<file path="config.mk">
export PLATFORM = ihp-sg13g2
export DESIGN_NAME = sram_1rw_fifo_ctrl
export DESIGN_NICKNAME = d
export VERILOG_FILES = /design/src/rtl/sram_1rw_fifo_ctrl.sv
export SDC_FILE = /design/constraint.sdc
export NUM_CORES = 1
export LEC_CHECK = 0
export ABC_AREA = 0
export ABC_CLOCK_PERIOD_IN_PS = 2600
export BUFFER_PORTS_ARGS = -buffer_cell sg13g2_buf_2
export CAP_MARGIN = 40
export CORE_MARGIN = 22
export CORE_UTILIZATION = 50
export CTS_CLUSTER_SIZE = 4
export DETAILED_ROUTE_END_ITERATION = 8
export PLACE_DENSITY = 0.8
export SYNTH_ARGS = -nofsm -noshare
export SYNTH_HDL_FRONTEND = slang
export SYNTH_SLANG_ARGS = --single-unit
</file>
<file path="constraint.sdc">
create_clock -name clk -period 2.6 [get_ports clk]
set_input_delay 0.52 -clock clk [delete_from_list [all_inputs] [get_ports clk]]
set_output_delay 0.52 -clock clk [all_outputs]
set_load 0.005 [all_outputs]
</file>
<file path="src/rtl/sram_1rw_fifo_ctrl.sv">
// FIFO controller in front of a single-port SRAM with a 2-entry prefetch staging buffer.
// Define SRAM_1RW_FIFO_BYPASS_EN to let pushes skip the SRAM when it and the read path are idle.
module sram_1rw_fifo_ctrl #(
   parameter int W = 32,
   parameter int N = 16
) (
   input  logic                   clk,
   input  logic                   rst,
   input  logic                   push_valid,
   input  logic [W-1:0]           push_data,
   output logic                   push_ready,
   output logic                   pop_valid,
   output logic [W-1:0]           pop_data,
   input  logic                   pop_ready,
   output logic [$clog2(N)-1:0]   sram_addr,
   output logic [W-1:0]           sram_din,
   output logic                   sram_ce,
   output logic                   sram_oe,
   input  logic [W-1:0]           sram_dout,
   output logic [$clog2(N+3)-1:0] count,
   output logic                   full,
   output logic                   empty
);

   localparam int AW = $clog2(N);
   localparam int MW = $clog2(N + 1);
   localparam int CW = $clog2(N + 3);

   logic [AW-1:0] r_wr_ptr;
   logic [AW-1:0] r_rd_ptr;
   logic [MW-1:0] r_mem_cnt;
   logic          r_rd_inflight;
   logic [1:0]    r_stage_cnt;
   logic [W-1:0]  r_stage_head;
   logic [W-1:0]  r_stage_tail;

   logic [1:0]    w_occ;
   logic          w_rd_req;
   logic          w_rd_urgent;
   logic          w_full;
   logic          w_push_fire;
   logic          w_byp_ok;
   logic          w_byp_fire;
   logic          w_wr_fire;
   logic          w_rd_fire;
   logic          w_pop_fire;
   logic          w_stg_wr;
   logic [W-1:0]  w_stg_data;

   // Occupancy seen by the read scheduler: staged words plus the read whose data lands next cycle.
   assign w_occ       = r_stage_cnt + {1'b0, r_rd_inflight};
   assign w_rd_req    = (r_mem_cnt != '0) && (w_occ < 2'd2);
   assign w_rd_urgent = w_rd_req && (w_occ == 2'd0);
   assign w_full      = (r_mem_cnt == MW'(N));

   assign push_ready  = !rst && !w_full && !w_rd_urgent;
   assign w_push_fire = push_valid && push_ready;

`ifdef SRAM_1RW_FIFO_BYPASS_EN
   assign w_byp_ok    = (r_mem_cnt == '0) && !r_rd_inflight && (r_stage_cnt != 2'd2);
`else
   assign w_byp_ok    = 1'b0;
`endif

   assign w_byp_fire  = w_push_fire && w_byp_ok;
   assign w_wr_fire   = w_push_fire && !w_byp_ok;
   assign w_rd_fire   = !rst && w_rd_req && !w_wr_fire;

   assign pop_valid   = (r_stage_cnt != 2'd0);
   assign pop_data    = r_stage_head;
   assign w_pop_fire  = pop_valid && pop_ready;

   // Capture and bypass are mutually exclusive: bypass requires no read in flight.
   assign w_stg_wr    = r_rd_inflight || w_byp_fire;
   assign w_stg_data  = r_rd_inflight ? sram_dout : push_data;

   assign count = CW'(r_mem_cnt) + CW'(r_rd_inflight) + CW'(r_stage_cnt);
   assign full  = w_full;
   assign empty = (count == '0);

   always_comb begin
      sram_ce   = w_wr_fire || w_rd_fire;
      sram_oe   = w_rd_fire;
      sram_addr = w_rd_fire ? r_rd_ptr : r_wr_ptr;
      sram_din  = push_data;
   end

   always_ff @(posedge clk or posedge rst) begin
      if (rst) begin
         r_wr_ptr      <= '0;
         r_rd_ptr      <= '0;
         r_mem_cnt     <= '0;
         r_rd_inflight <= 1'b0;
      end else begin
         if (w_wr_fire) r_wr_ptr <= r_wr_ptr + AW'(1);
         if (w_rd_fire) r_rd_ptr <= r_rd_ptr + AW'(1);
         case ({w_wr_fire, w_rd_fire})
            2'b10:   r_mem_cnt <= r_mem_cnt + MW'(1);
            2'b01:   r_mem_cnt <= r_mem_cnt - MW'(1);
            default: r_mem_cnt <= r_mem_cnt;
         endcase
         r_rd_inflight <= w_rd_fire;
      end
   end

   always_ff @(posedge clk or posedge rst) begin
      if (rst) begin
         r_stage_cnt  <= 2'd0;
         r_stage_head <= '0;
         r_stage_tail <= '0;
      end else if (w_stg_wr && w_pop_fire) begin
         if (r_stage_cnt == 2'd1) begin
            r_stage_head <= w_stg_data;
         end else begin
            r_stage_head <= r_stage_tail;
            r_stage_tail <= w_stg_data;
         end
      end else if (w_stg_wr) begin
         if (r_stage_cnt == 2'd0) r_stage_head <= w_stg_data;
         else                     r_stage_tail <= w_stg_data;
         r_stage_cnt <= r_stage_cnt + 2'd1;
      end else if (w_pop_fire) begin
         r_stage_head <= r_stage_tail;
         r_stage_cnt  <= r_stage_cnt - 2'd1;
      end
   end

endmodule

</file>
Word-level counts from Yosys, hierarchy flattened
Index checks and enable logic that the tools add are counted.
{"block": "totals", "mem_count": 0, "mem_bits_rw": 0, "inputBits": 68, "word_cells": 65, "regBits": 80, "latchBits": 0, "romBits": 0, "out_inout_bits": 79}
{"block": "op_classes", "n_mul": 0, "n_lt_le_gt_ge": 1, "n_reduce_logical": 26, "eq_ne": 7, "mux": 14, "n_bitwise": 1, "shifts": 0, "n_div": 0, "add_sub_neg": 9}
{"op": "32-bit 2-to-1 mux", "count": 10}
{"op": "5-bit one-hot mux with 2 select lines", "count": 1}
{"op": "1-bit logical AND", "count": 9}
{"op": "4-bit by 1-bit adder with 4-bit output, second input constant", "count": 2}
{"op": "2-bit nonzero test", "count": 4}
{"op": "5-bit by 1-bit adder with 5-bit output", "count": 1}
{"op": "5-bit by 1-bit adder with 5-bit output, second input constant", "count": 1}
{"op": "5-bit by 2-bit adder with 5-bit output", "count": 1}
{"op": "5-bit equality test, second input constant", "count": 1}
{"op": "5-bit logical NOT", "count": 1}
{"op": "5-bit nonzero test", "count": 1}
{"op": "5-bit by 1-bit subtractor with 5-bit output, second input constant", "count": 1}
{"op": "2-bit by 1-bit equality test with 1-bit output, second input constant", "count": 2}
{"op": "1-bit logical NOT", "count": 4}
{"op": "2-bit logical NOT", "count": 2}
{"op": "2-bit 2-to-1 mux", "count": 2}
{"op": "4-bit 2-to-1 mux", "count": 1}
{"op": "2-bit inequality test, second input constant", "count": 2}
{"op": "2-bit AND reduction", "count": 2}
{"op": "3-bit by 1-bit inequality test with 1-bit output, second input constant", "count": 1}
{"op": "3-bit AND reduction", "count": 1}
{"op": "3-bit nonzero test", "count": 1}
{"op": "2-bit by 1-bit adder with 2-bit output", "count": 1}
{"op": "2-bit by 1-bit adder with 2-bit output, second input constant", "count": 1}
{"op": "5 further kinds", "count": 5}

Depth between registers and ports, before layout
Gate-level depths: netlist of the first run.
{"block": "depth", "ltp_word": 11, "mapped_depth": 8, "ltp_nobuf": 5}

Least setup slack after synthesis of the first run
Ideal clock, no wire load.
{"block": "synth_path", "path_type": "in2out", "from": "input push_valid", "to": "output sram_addr[1]", "required_ns": 2.080, "arrival_ns": 1.115, "setup_slack_ns": 0.965, "cell_stages": 5, "n_path_buf": 1, "path_cell_list": "nor2b_1 nand4_1 and3_2 buf_8 mux2_1"}
{"block": "synth_via", "elab_chain_len": 4}
{"item": "from (decl)", "line": "9", "text": "input logic push_valid,"}
{"item": "1-bit logical AND", "line": "57", "text": "assign w_push_fire = push_valid && push_ready;"}
{"item": "1-bit logical NOT", "line": "67", "text": "assign w_rd_fire = !rst && w_rd_req && !w_wr_fire;"}
{"item": "1-bit logical AND", "line": "67"}
{"item": "named net sram_oe", "line": "18", "text": "output logic sram_oe,"}
{"item": "4-bit 2-to-1 mux", "line": "84", "text": "sram_addr = w_rd_fire ? r_rd_ptr : r_wr_ptr;"}
{"item": "to (decl)", "line": "15", "text": "output logic [$clog2(N)-1:0] sram_addr,"}
The timed path passes the listed nets, and every way through them passes these cells.

Worst setup path after layout of the first run
{"block": "layout_path", "from": "register r_rd_inflight", "to": "output sram_addr[1]"}
{"block": "layout_via", "elab_chain_len": 10, "word_cells_on_any_way": 12, "cone_classes": "add/sub: 1; order compare: 1; mux: 1; reduce/logical: 9"}
{"item": "from (decl)", "line": "32", "text": "logic r_rd_inflight;"}
{"item": "from (signal assigned)", "line": "102", "text": "r_rd_inflight <= w_rd_fire;"}
{"item": "2-bit by 1-bit adder with 2-bit output *", "line": "51", "text": "assign w_occ = r_stage_cnt + {1'b0, r_rd_inflight};"}
{"item": "2-bit < comparator", "line": "52", "text": "assign w_rd_req = (r_mem_cnt != '0) && (w_occ < 2'd2);"}
{"item": "1-bit logical AND", "line": "52"}
{"item": "1-bit logical AND", "line": "53", "text": "assign w_rd_urgent = w_rd_req && (w_occ == 2'd0);"}
{"item": "1-bit logical NOT", "line": "56", "text": "assign push_ready = !rst && !w_full && !w_rd_urgent;"}
{"item": "1-bit logical AND", "line": "56"}
{"item": "1-bit logical AND", "line": "57"}
{"item": "1-bit logical NOT", "line": "67"}
{"item": "1-bit logical AND *", "line": "67"}
{"item": "4-bit 2-to-1 mux *", "line": "84"}
Every way passes the cells marked *; elsewhere a longest branch is shown, timed or not.

==> results of run 1 <==
-- sequential cells by signal, summed over array words and instances (netlist names) --
signal,count
r_stage_cnt,2
pop_data,32
r_wr_ptr,4
r_rd_ptr,4
r_stage_tail,32
r_mem_cnt,5
r_rd_inflight,1
-- cells by family (layout without fill, tap and decap cells) --
group | count (synthesis) | after routing | synth area share
AOI/OAI and AO/OA | 113 | 113 | 0.139
muxes | 36 | 36 | 0.0875
and+or+nand+nor | 105 | 105 | 0.130
xor gates and xnor gates | 20 | 20 | 0.0388
DFF | 80 | 80 | 0.523
buffers and inverters | 67 | 153 | 0.0812
-- cells in the mapped netlist, types with 2 or more instances --
cell type,instances
buf_8,4
xnor2_1,15
nor2b_1,2
buf_4,2
or2_1,2
buf_1,46
or4_1,2
nand2b_1,62
nand3_1,7
dfrbpq_1,80
nand4_1,5
a22oi_1,2
nor3_1,3
buf_2,8
and2_1,2
xor2_1,5
nor2_1,7
inv_1,6
a21o_1,4
mux2_1,35
a21oi_1,38
nand2_1,7
o21ai_1,69
-- cell usage in the layout (no fill, tap or decap), types with 3 or more instances in the layout --
master / instances
a21o_1: 4
a21oi_1: 38
buf_1: 48
buf_2: 82
buf_8: 16
dfrbpq_1: 80
inv_1: 6
mux2_1: 35
nand2_1: 7
nand2b_1: 62
nand3_1: 7
nand4_1: 5
nor2_1: 7
nor3_1: 3
o21ai_1: 69
xnor2_1: 15
xor2_1: 5
-- final timing paths --
path,end,slack (ns),start,cells past startpoint
worst min register to register,r_rd_ptr[3],0.29,r_rd_ptr[3],1
worst min-delay path,r_rd_ptr[3],0.29,r_rd_ptr[3],1
worst max-delay path,sram_addr[1],0.36,r_rd_inflight,7
min in group asynchronous,r_wr_ptr[0],0.48,rst,2
max in group asynchronous,r_stage_tail[15],1.41,rst,5
worst max register to register,r_stage_tail[15],0.97,r_stage_cnt[1],6
-- cell type report --
class | count | area (sq um)
Clock buffer | 17 | 392
Fill cell | 783 | 6350
Inverter | 6 | 32.7
Multi-Input combinational cell | 274 | 2960
Sequential cell | 80 | 3920
Timing Repair Buffer | 130 | 1090
-- power breakdown --
| group | total, mW | internal, mW | switching (mW) |
|---|---|---|---|
| clock network | 0.777 | 0.464 | 0.313 |
| registers | 2.81 | 2.55 | 0.258 |
| logic | 1.81 | 0.880 | 0.927 |
| total | 5.39 | 3.90 | 1.50 |
-- layer usage --
metal | up-vias | routed length [um] | share of wire
Metal5 | - | 0 | 0
Metal4 | 0 | 202 | 0.014
Metal3 | 64 | 6630 | 0.46
Metal2 | 1444 | 7530 | 0.52
Metal1 | 1644 | - | -
-- critical path, stage by stage (launching register included) --
cell and delay [ns]:
dfrbpq_1 0.22, buf_1 0.17, nand3_1 0.17, a21oi_1 0.14
and3_2 0.20, buf_1 0.19, mux2_1 0.20, buf_2 0.08
==> metrics, run 1 <==
Metal4 usage=0.00146; synth unique cells=31; synthesized area=0.00749 sq mm; flops & latches, synth=80; Max Freq=446 MHz; Final Hold Viols=0; via/cell ratio=6.22; CTS tree=built; Initial Util=0.508; Rel. slew slack=0.823; # port buffers=82; Layout Skew=0.00408 ns; status=complete, but fails checks; Yosys warning total=1; post-synth top area cell=dfrbpq_1; minimum clock period=2.24 ns; CP startpoint kind=flop; worst slew pin tran=0.445 ns; GP Congestion=0.521; Iter 0 DRT Violations=191; Worst Path Class, Setup=flop to output port; Die Area=0.0277 sq mm; diodes inserted=0; # hold bufs at CTS=0; final hold slack=0.287 ns; I/O Pins=147; WP data required=2.08 ns; Max Cap Viol=0; pre-CTS setup slack=0.680 ns; RSZ-0062 raised after global routing=false; Syn Area/Cell=17.8 sq um; hold crit path type=flop to flop; max-fanout violation count=1; hpwl dp=11000 um; Synth area leaders=dfrbpq_1, mux2_1, o21ai_1, nand2b_1, a21oi_1; Final Max Slew Viols=0; GRT Max-Usage Layer=Metal2; TNS Setup=0 ns; placed insts=490; antenna viol nets, final=0; grt Metal2 use=0.174; Worst Setup End Kind=output port; first-pass GRT wire length=22400 um; Layout Cell Area excl Fill=0.00840 sq mm; failing checks=fanout limit; Cell Pwr Density=642 mW/mm^2; Syn Inst Count=421; via count=3152; static leakage=451 nW; final worst slack=0.357 ns; Layout area overhead=12.1%; Die H=166 um; layout cell share with drive strength beyond 1=0.205; Total Routed Length=14400 um; Worst Path Max Fanout=8; post-synth top area share=0.523; Setup-failing EPs final=0; tapcells inserted=0; clock tree root driver cell=buf_4; CTS Sinks=80; worst skew pair latency=0.34 ns; post-cts sizing count=0; maximum number of pins on one net before global-route repair=17; Die W=166 um; Clock Tree Buf Depth=2; vias in the first global route=3388; CTS H-tree depth=4; initial antenna violation count=0; wire length per cell=28.3 um; Worst Path Arrival=1.72 ns; sequential area share after synthesis=0.523; Synth Flop Type=dfrbpq_1; Total Power=5.39 mW; Core Area=0.0147 sq mm; Reg clk slew, reported paths=0.03 ns; Remaining Overflow, GRT=0; Metal3 layer usage reported by global route=0.116; Residual DRC=0; Final Non-Filler Cells=507; final-stage net count=577; DRT Pass-1 Iters=4; # rows=32; final design utilization=0.569; Mapped Nets=489; Setup Buffers After CTS=0; fin crit share=0.863; Post-DP Area=0.00801 sq mm; Peak VDD IR=9.64 mV; TritonCTS Buffers=17; Total Routing Usage GR=0.0710
No activity file was read; power rests on OpenSTA's default activity.
==> run 2: changes to the inputs <==
--- a/config.mk
+++ b/config.mk
@@ -6,9 +6,9 @@
 export NUM_CORES = 1
 export LEC_CHECK = 0
 export ABC_AREA = 0
-export ABC_CLOCK_PERIOD_IN_PS = 2600
+export ABC_CLOCK_PERIOD_IN_PS = 2450
 export BUFFER_PORTS_ARGS = -buffer_cell sg13g2_buf_2
-export CAP_MARGIN = 40
+export CAP_MARGIN = 30
 export CORE_MARGIN = 22
 export CORE_UTILIZATION = 50
 export CTS_CLUSTER_SIZE = 4
==> constraint.sdc (replaced) <==
create_clock -name clk -period 2.45 [get_ports clk]
set_input_delay 0.49 -clock clk [delete_from_list [all_inputs] [get_ports clk]]
set_output_delay 0.49 -clock clk [all_outputs]
set_load 0.005 [all_outputs]
==> metrics, run 2 (same netlist as run 1, synthesis figures left out) <==
status=complete, but fails checks; failing checks=fanout limit; crit path cell chain=buf_1 -> nand3_1 -> a21oi_1 -> and3_2 -> buf_1 -> nand2_1 -> o21ai_1 -> buf_2; Peak VDD IR=6.99 mV (-27%); wire length per cell=27.9 um (-1.6%); CP Buf/Inv Count=3 (unchanged); crit-path max cell delay=0.22 ns (about the same); RSZ-0062 raised after global routing=false; I/O Pins=147 (unchanged); initial antenna violation count=0 (unchanged); Setup-failing EPs final=0 (unchanged); Remaining Overflow, GRT=0 (unchanged); Die W=166 um (unchanged); vias in the first global route=3372 (-0.47%); Post-DP Area=0.00801 sq mm (unchanged); Layout area overhead=12.1% (unchanged); Die H=166 um (unchanged); clock tree root driver cell=buf_4; Reg clk slew, reported paths=0.03 ns (about the same); Worst Path Arrival=1.75 ns (+0.03 ns); hpwl dp=11000 um (-0.69%); Total Routed Length=14100 um (-1.6%); Residual DRC=0 (unchanged); final-stage net count=577 (unchanged); CTS H-tree depth=4 (unchanged); Cell Pwr Density=679 mW/mm^2 (+5.8%); post-cts sizing count=0 (unchanged); Rel. slew slack=0.819 (-0.00393); delay-heaviest family, CP=simple AND/OR/NAND/NOR gates; Clock Tree Buf Depth=2 (unchanged); WP data required=1.96 ns (-0.12 ns); hold crit path type=flop to flop; Max Freq=445 MHz; Final Max Slew Viols=0 (unchanged); CP most frequent cell=buf_1; # rows=32 (unchanged); Iter 0 DRT Violations=155 (-19%); TNS Setup=0 ns (unchanged); fin crit share=0.916; Layout Cell Area excl Fill=0.00840 sq mm (unchanged); TritonCTS Buffers=17 (unchanged); via/cell ratio=6.13 (-1.3%); Metal2 wire length=7500 um (-0.40%); Core Area=0.0147 sq mm (unchanged); Worst Setup End Kind=output port; CTS Sinks=80 (unchanged); worst skew pair latency=0.33 ns (about the same); CP startpoint kind=flop; Critical Path Slowest Stage Cell=dfrbpq_1; first-pass GRT wire length=22500 um (+0.45%); DRT Pass-1 Iters=4 (unchanged); CTS tree=built; minimum clock period=2.24 ns; routed wl Metal4=207 um (+2.5%); static leakage=451 nW (+0.18%); Final Hold Viols=0 (unchanged); Setup Buffers After CTS=0 (unchanged); Max Cap Viol=0 (unchanged); highest routed layer=Metal4; GP Congestion=0.525 (+0.83%); layout cell share with drive strength beyond 1=0.205 (unchanged); worst slew pin tran=0.455 ns (+0.00986 ns); Total Routing Usage GR=0.0708 (-0.000176); Worst Path Max Fanout=8 (unchanged); diodes inserted=0 (unchanged); tapcells inserted=0 (unchanged); commonest non-fill, non-tap cell in the layout=buf_2; max-fanout violation count=1 (unchanged); Metal3 wire length=6420 um (-3.1%); # hold bufs at CTS=0 (unchanged); # port buffers=82 (unchanged); antenna viol nets, final=0 (unchanged); maximum number of pins on one net before global-route repair=17 (unchanged); Initial Util=0.508 (unchanged); Layout Skew=0.00695 ns (+0.00286 ns); Worst Path Class, Setup=flop to output port; Die Area=0.0277 sq mm (unchanged); via count=3110 (-1.3%); most frequent cells in the layout=buf_2, dfrbpq_1, o21ai_1
==> run 2: cell counts in the layout (fill, tap and decap cells not counted) <==
No cell type changed its count.
==> run 2: layer usage <==
layer,track usage,up-vias
Metal3,0.114,52
Metal2,0.176,1416
Metal4,0.00146,0
Metal5,0,-
Metal1,-,1642
==> run 2: worst paths after layout <==
kind                       depth (start not counted)  slack, ns               end        startpoint
max                                                8       0.21      sram_addr[0]     r_rd_inflight
min                                                2       0.29  r_stage_tail[29]  r_stage_tail[29]
max reg2reg                                        8       0.74      pop_data[21]     r_rd_inflight
min reg2reg                                        2       0.29  r_stage_tail[29]  r_stage_tail[29]
max in group asynchronous                          4       1.37      pop_data[21]               rst
min in group asynchronous                          2       0.57     r_rd_inflight               rst
==> run 2: where the power goes <==
group | internal, mW | switching (mW)
registers | 2.71 | 0.274
clock network | 0.491 | 0.321
logic | 0.930 | 0.979
total | 4.13 | 1.57
==> run 2: layout make-up <==
| cell class | count | area [sq um] |
|---|---|---|
| fillers | 777 | 6350 |
| flip-flops and latches | 80 | 3920 |
| multi-input cells | 274 | 2960 |
| repair buffers | 130 | 1090 |
| clock buffers | 17 | 392 |
| inverters | 6 | 32.7 |
==> run 2: stage by stage <==
step / cells / hold WS (ns) / setup WS [ns] / utilization / power, mW
2_1_floorplan: 421 / 0.260 / 0.364 / - / 4.30
3_3_place_gp: 490 / 0.276 / 0.605 / 0.543 / 4.84
3_5_place_dp: 490 / 0.285 / 0.531 / 0.543 / 4.92
4_1_cts: 507 / 0.294 / 0.216 / 0.569 / 5.76
5_1_grt: 507 / 0.313 / 0.0758 / 0.569 / 6.07
6_report: 507 / 0.294 / 0.205 / 0.569 / 5.70
==> run 2: worst reg2reg max path, stage by stage, from the launching register on <==
cell,delay (ns)
dfrbpq_1,0.22
buf_1,0.17
inv_1,0.14
nor2_2,0.13
a21o_1,0.23
buf_1,0.24
buf_1,0.22
o21ai_1,0.11
a21oi_1,0.11
==> run 3: changes to the inputs <==
--- a/config.mk
+++ b/config.mk
@@ -6,7 +6,7 @@
 export NUM_CORES = 1
 export LEC_CHECK = 0
 export ABC_AREA = 0
-export ABC_CLOCK_PERIOD_IN_PS = 2450
+export ABC_CLOCK_PERIOD_IN_PS = 2700
 export BUFFER_PORTS_ARGS = -buffer_cell sg13g2_buf_2
 export CAP_MARGIN = 30
 export CORE_MARGIN = 22
==> constraint.sdc (replaced) <==
create_clock -name clk -period 2.7 [get_ports clk]
set_input_delay 0.54 -clock clk [delete_from_list [all_inputs] [get_ports clk]]
set_output_delay 0.54 -clock clk [all_outputs]
set_load 0.005 [all_outputs]
==> metrics, run 3 (same netlist as run 1, synthesis figures left out) <==
Final Max Slew Viols=0 (unchanged); Worst Path Arrival=1.61 ns (-0.14 ns); antenna viol nets, final=0 (unchanged); fin crit share=0.796; initial antenna violation count=0 (unchanged); layout cell share with drive strength beyond 1=0.209 (+0.00436); minimum clock period=2.15 ns; # rows=32 (unchanged); Initial Util=0.508 (unchanged); via count=3258 (+4.8%); vias in the first global route=3510 (+4.1%); commonest non-fill, non-tap cell in the layout=buf_2; Layout Skew=0.00248 ns (-0.00446 ns); GP Congestion=0.526 (about the same); via/cell ratio=6.44 (+5.0%); Setup Buffers After CTS=0 (unchanged); final-stage net count=576 (-0.17%); Die H=166 um (unchanged); Cell Pwr Density=623 mW/mm^2 (-8.4%); worst skew pair latency=0.33 ns (about the same); Setup-failing EPs final=0 (unchanged); final hold slack=0.288 ns (-0.00557 ns); Reg clk slew, reported paths=0.03 ns (about the same); Iter 0 DRT Violations=161 (+3.9%); Remaining Overflow, GRT=0 (unchanged); static leakage=447 nW (-1.0%); WP data required=2.16 ns (+0.20 ns); wire length per cell=29.1 um (+4.3%); hpwl dp=11400 um (+4.0%); Worst Path Class, Setup=flop to output port; # port buffers=82 (unchanged); Total Routing Usage GR=0.0726 (+0.00173); final design utilization=0.569 (about the same); Peak VDD IR=11.9 mV (+71%); max-fanout violation count=1 (unchanged); multi-input combinational cell area=0.00296 sq mm (unchanged); TritonCTS Buffers=17 (unchanged); final worst slack=0.551 ns (+0.346 ns); number of fillers in the final layout=818 (+5.3%); R2R setup slack=0.97 ns (+0.23 ns); Post-DP Area=0.00800 sq mm (about the same); Max Cap Viol=0 (unchanged); worst slew pin tran=0.304 ns (-0.151 ns); Core Area=0.0147 sq mm (unchanged); Total Routed Length=14700 um (+4.0%); CP startpoint kind=flop; DRT Pass-1 Iters=4 (unchanged); Max Freq=465 MHz; Die W=166 um (unchanged); Worst Setup End Kind=output port; Total Power=5.23 mW (-8.4%); Worst Path Max Fanout=8 (unchanged); placed insts=489 (-0.20%); hold crit path type=flop to flop; post-cts sizing count=0 (unchanged); I/O Pins=147 (unchanged); clock tree root driver cell=buf_4; Layout area overhead=12.1% (about the same); FF/Latch Area=0.00392 sq mm (unchanged); Clock Tree Buf Depth=2 (unchanged); CTS Sinks=80 (unchanged); RSZ-0062 raised after global routing=false; most frequent cells in the layout=buf_2, dfrbpq_1, o21ai_1; Layout Cell Area excl Fill=0.00839 sq mm (about the same); failing checks=fanout limit; Rel. slew slack=0.879 (+0.0602); diodes inserted=0 (unchanged); Residual DRC=0 (unchanged); TNS Setup=0 ns (unchanged); maximum number of pins on one net before global-route repair=17 (unchanged); Die Area=0.0277 sq mm (unchanged); # hold bufs at CTS=0 (unchanged); status=complete, but fails checks; Final Hold Viols=0 (unchanged); CTS tree=built; pre-CTS setup slack=0.841 ns (+0.310 ns); first-pass GRT wire length=23200 um (+2.9%); tapcells inserted=0 (unchanged); CTS H-tree depth=4 (unchanged); Final Non-Filler Cells=506 (-0.20%)
run 3: final cells by class:
| class | count | share of cell area |
|---|---|---|
| Sequential cell | 80 | 0.467 |
| Clock buffer | 17 | 0.0467 |
| Inverter | 6 | 0.00389 |
| Multi-Input combinational cell | 274 | 0.353 |
| Timing Repair Buffer | 129 | 0.130 |
run 3: path summary, 6_finish.rpt:
path                                start      endpoint  depth (start not counted)
setup / recovery           r_stage_cnt[0]       sram_oe                          6
hold / removal                r_rd_ptr[3]   r_rd_ptr[3]                          1
setup reg to reg           r_stage_cnt[1]   pop_data[7]                          9
hold reg to reg               r_rd_ptr[3]   r_rd_ptr[3]                          1
max in group asynchronous             rst  pop_data[21]                          5
min in group asynchronous             rst  r_mem_cnt[0]                          2
run 3: layer usage:
layer	vias up	GRT usage	wire length [um]
Metal1	1635	-	-
Metal2	1560	0.180	7740
Metal3	63	0.116	6700
Metal4	0	0.00195	260
Metal5	-	0	0
run 3: worst max-delay path, cell delays in order, from the launching register on:
cell and delay (ns):
dfrbpq_1 0.23, buf_1 0.16, nand3_1 0.21, a21oi_1 0.16, and3_2 0.22, buf_1 0.18
buf_2 0.12
run 3: power by group:
group | switching [mW] | total, mW | internal, mW
logic | 0.915 | 1.76 | 0.849
clock network | 0.305 | 0.752 | 0.446
registers | 0.251 | 2.71 | 2.46
total | 1.47 | 5.23 | 3.75
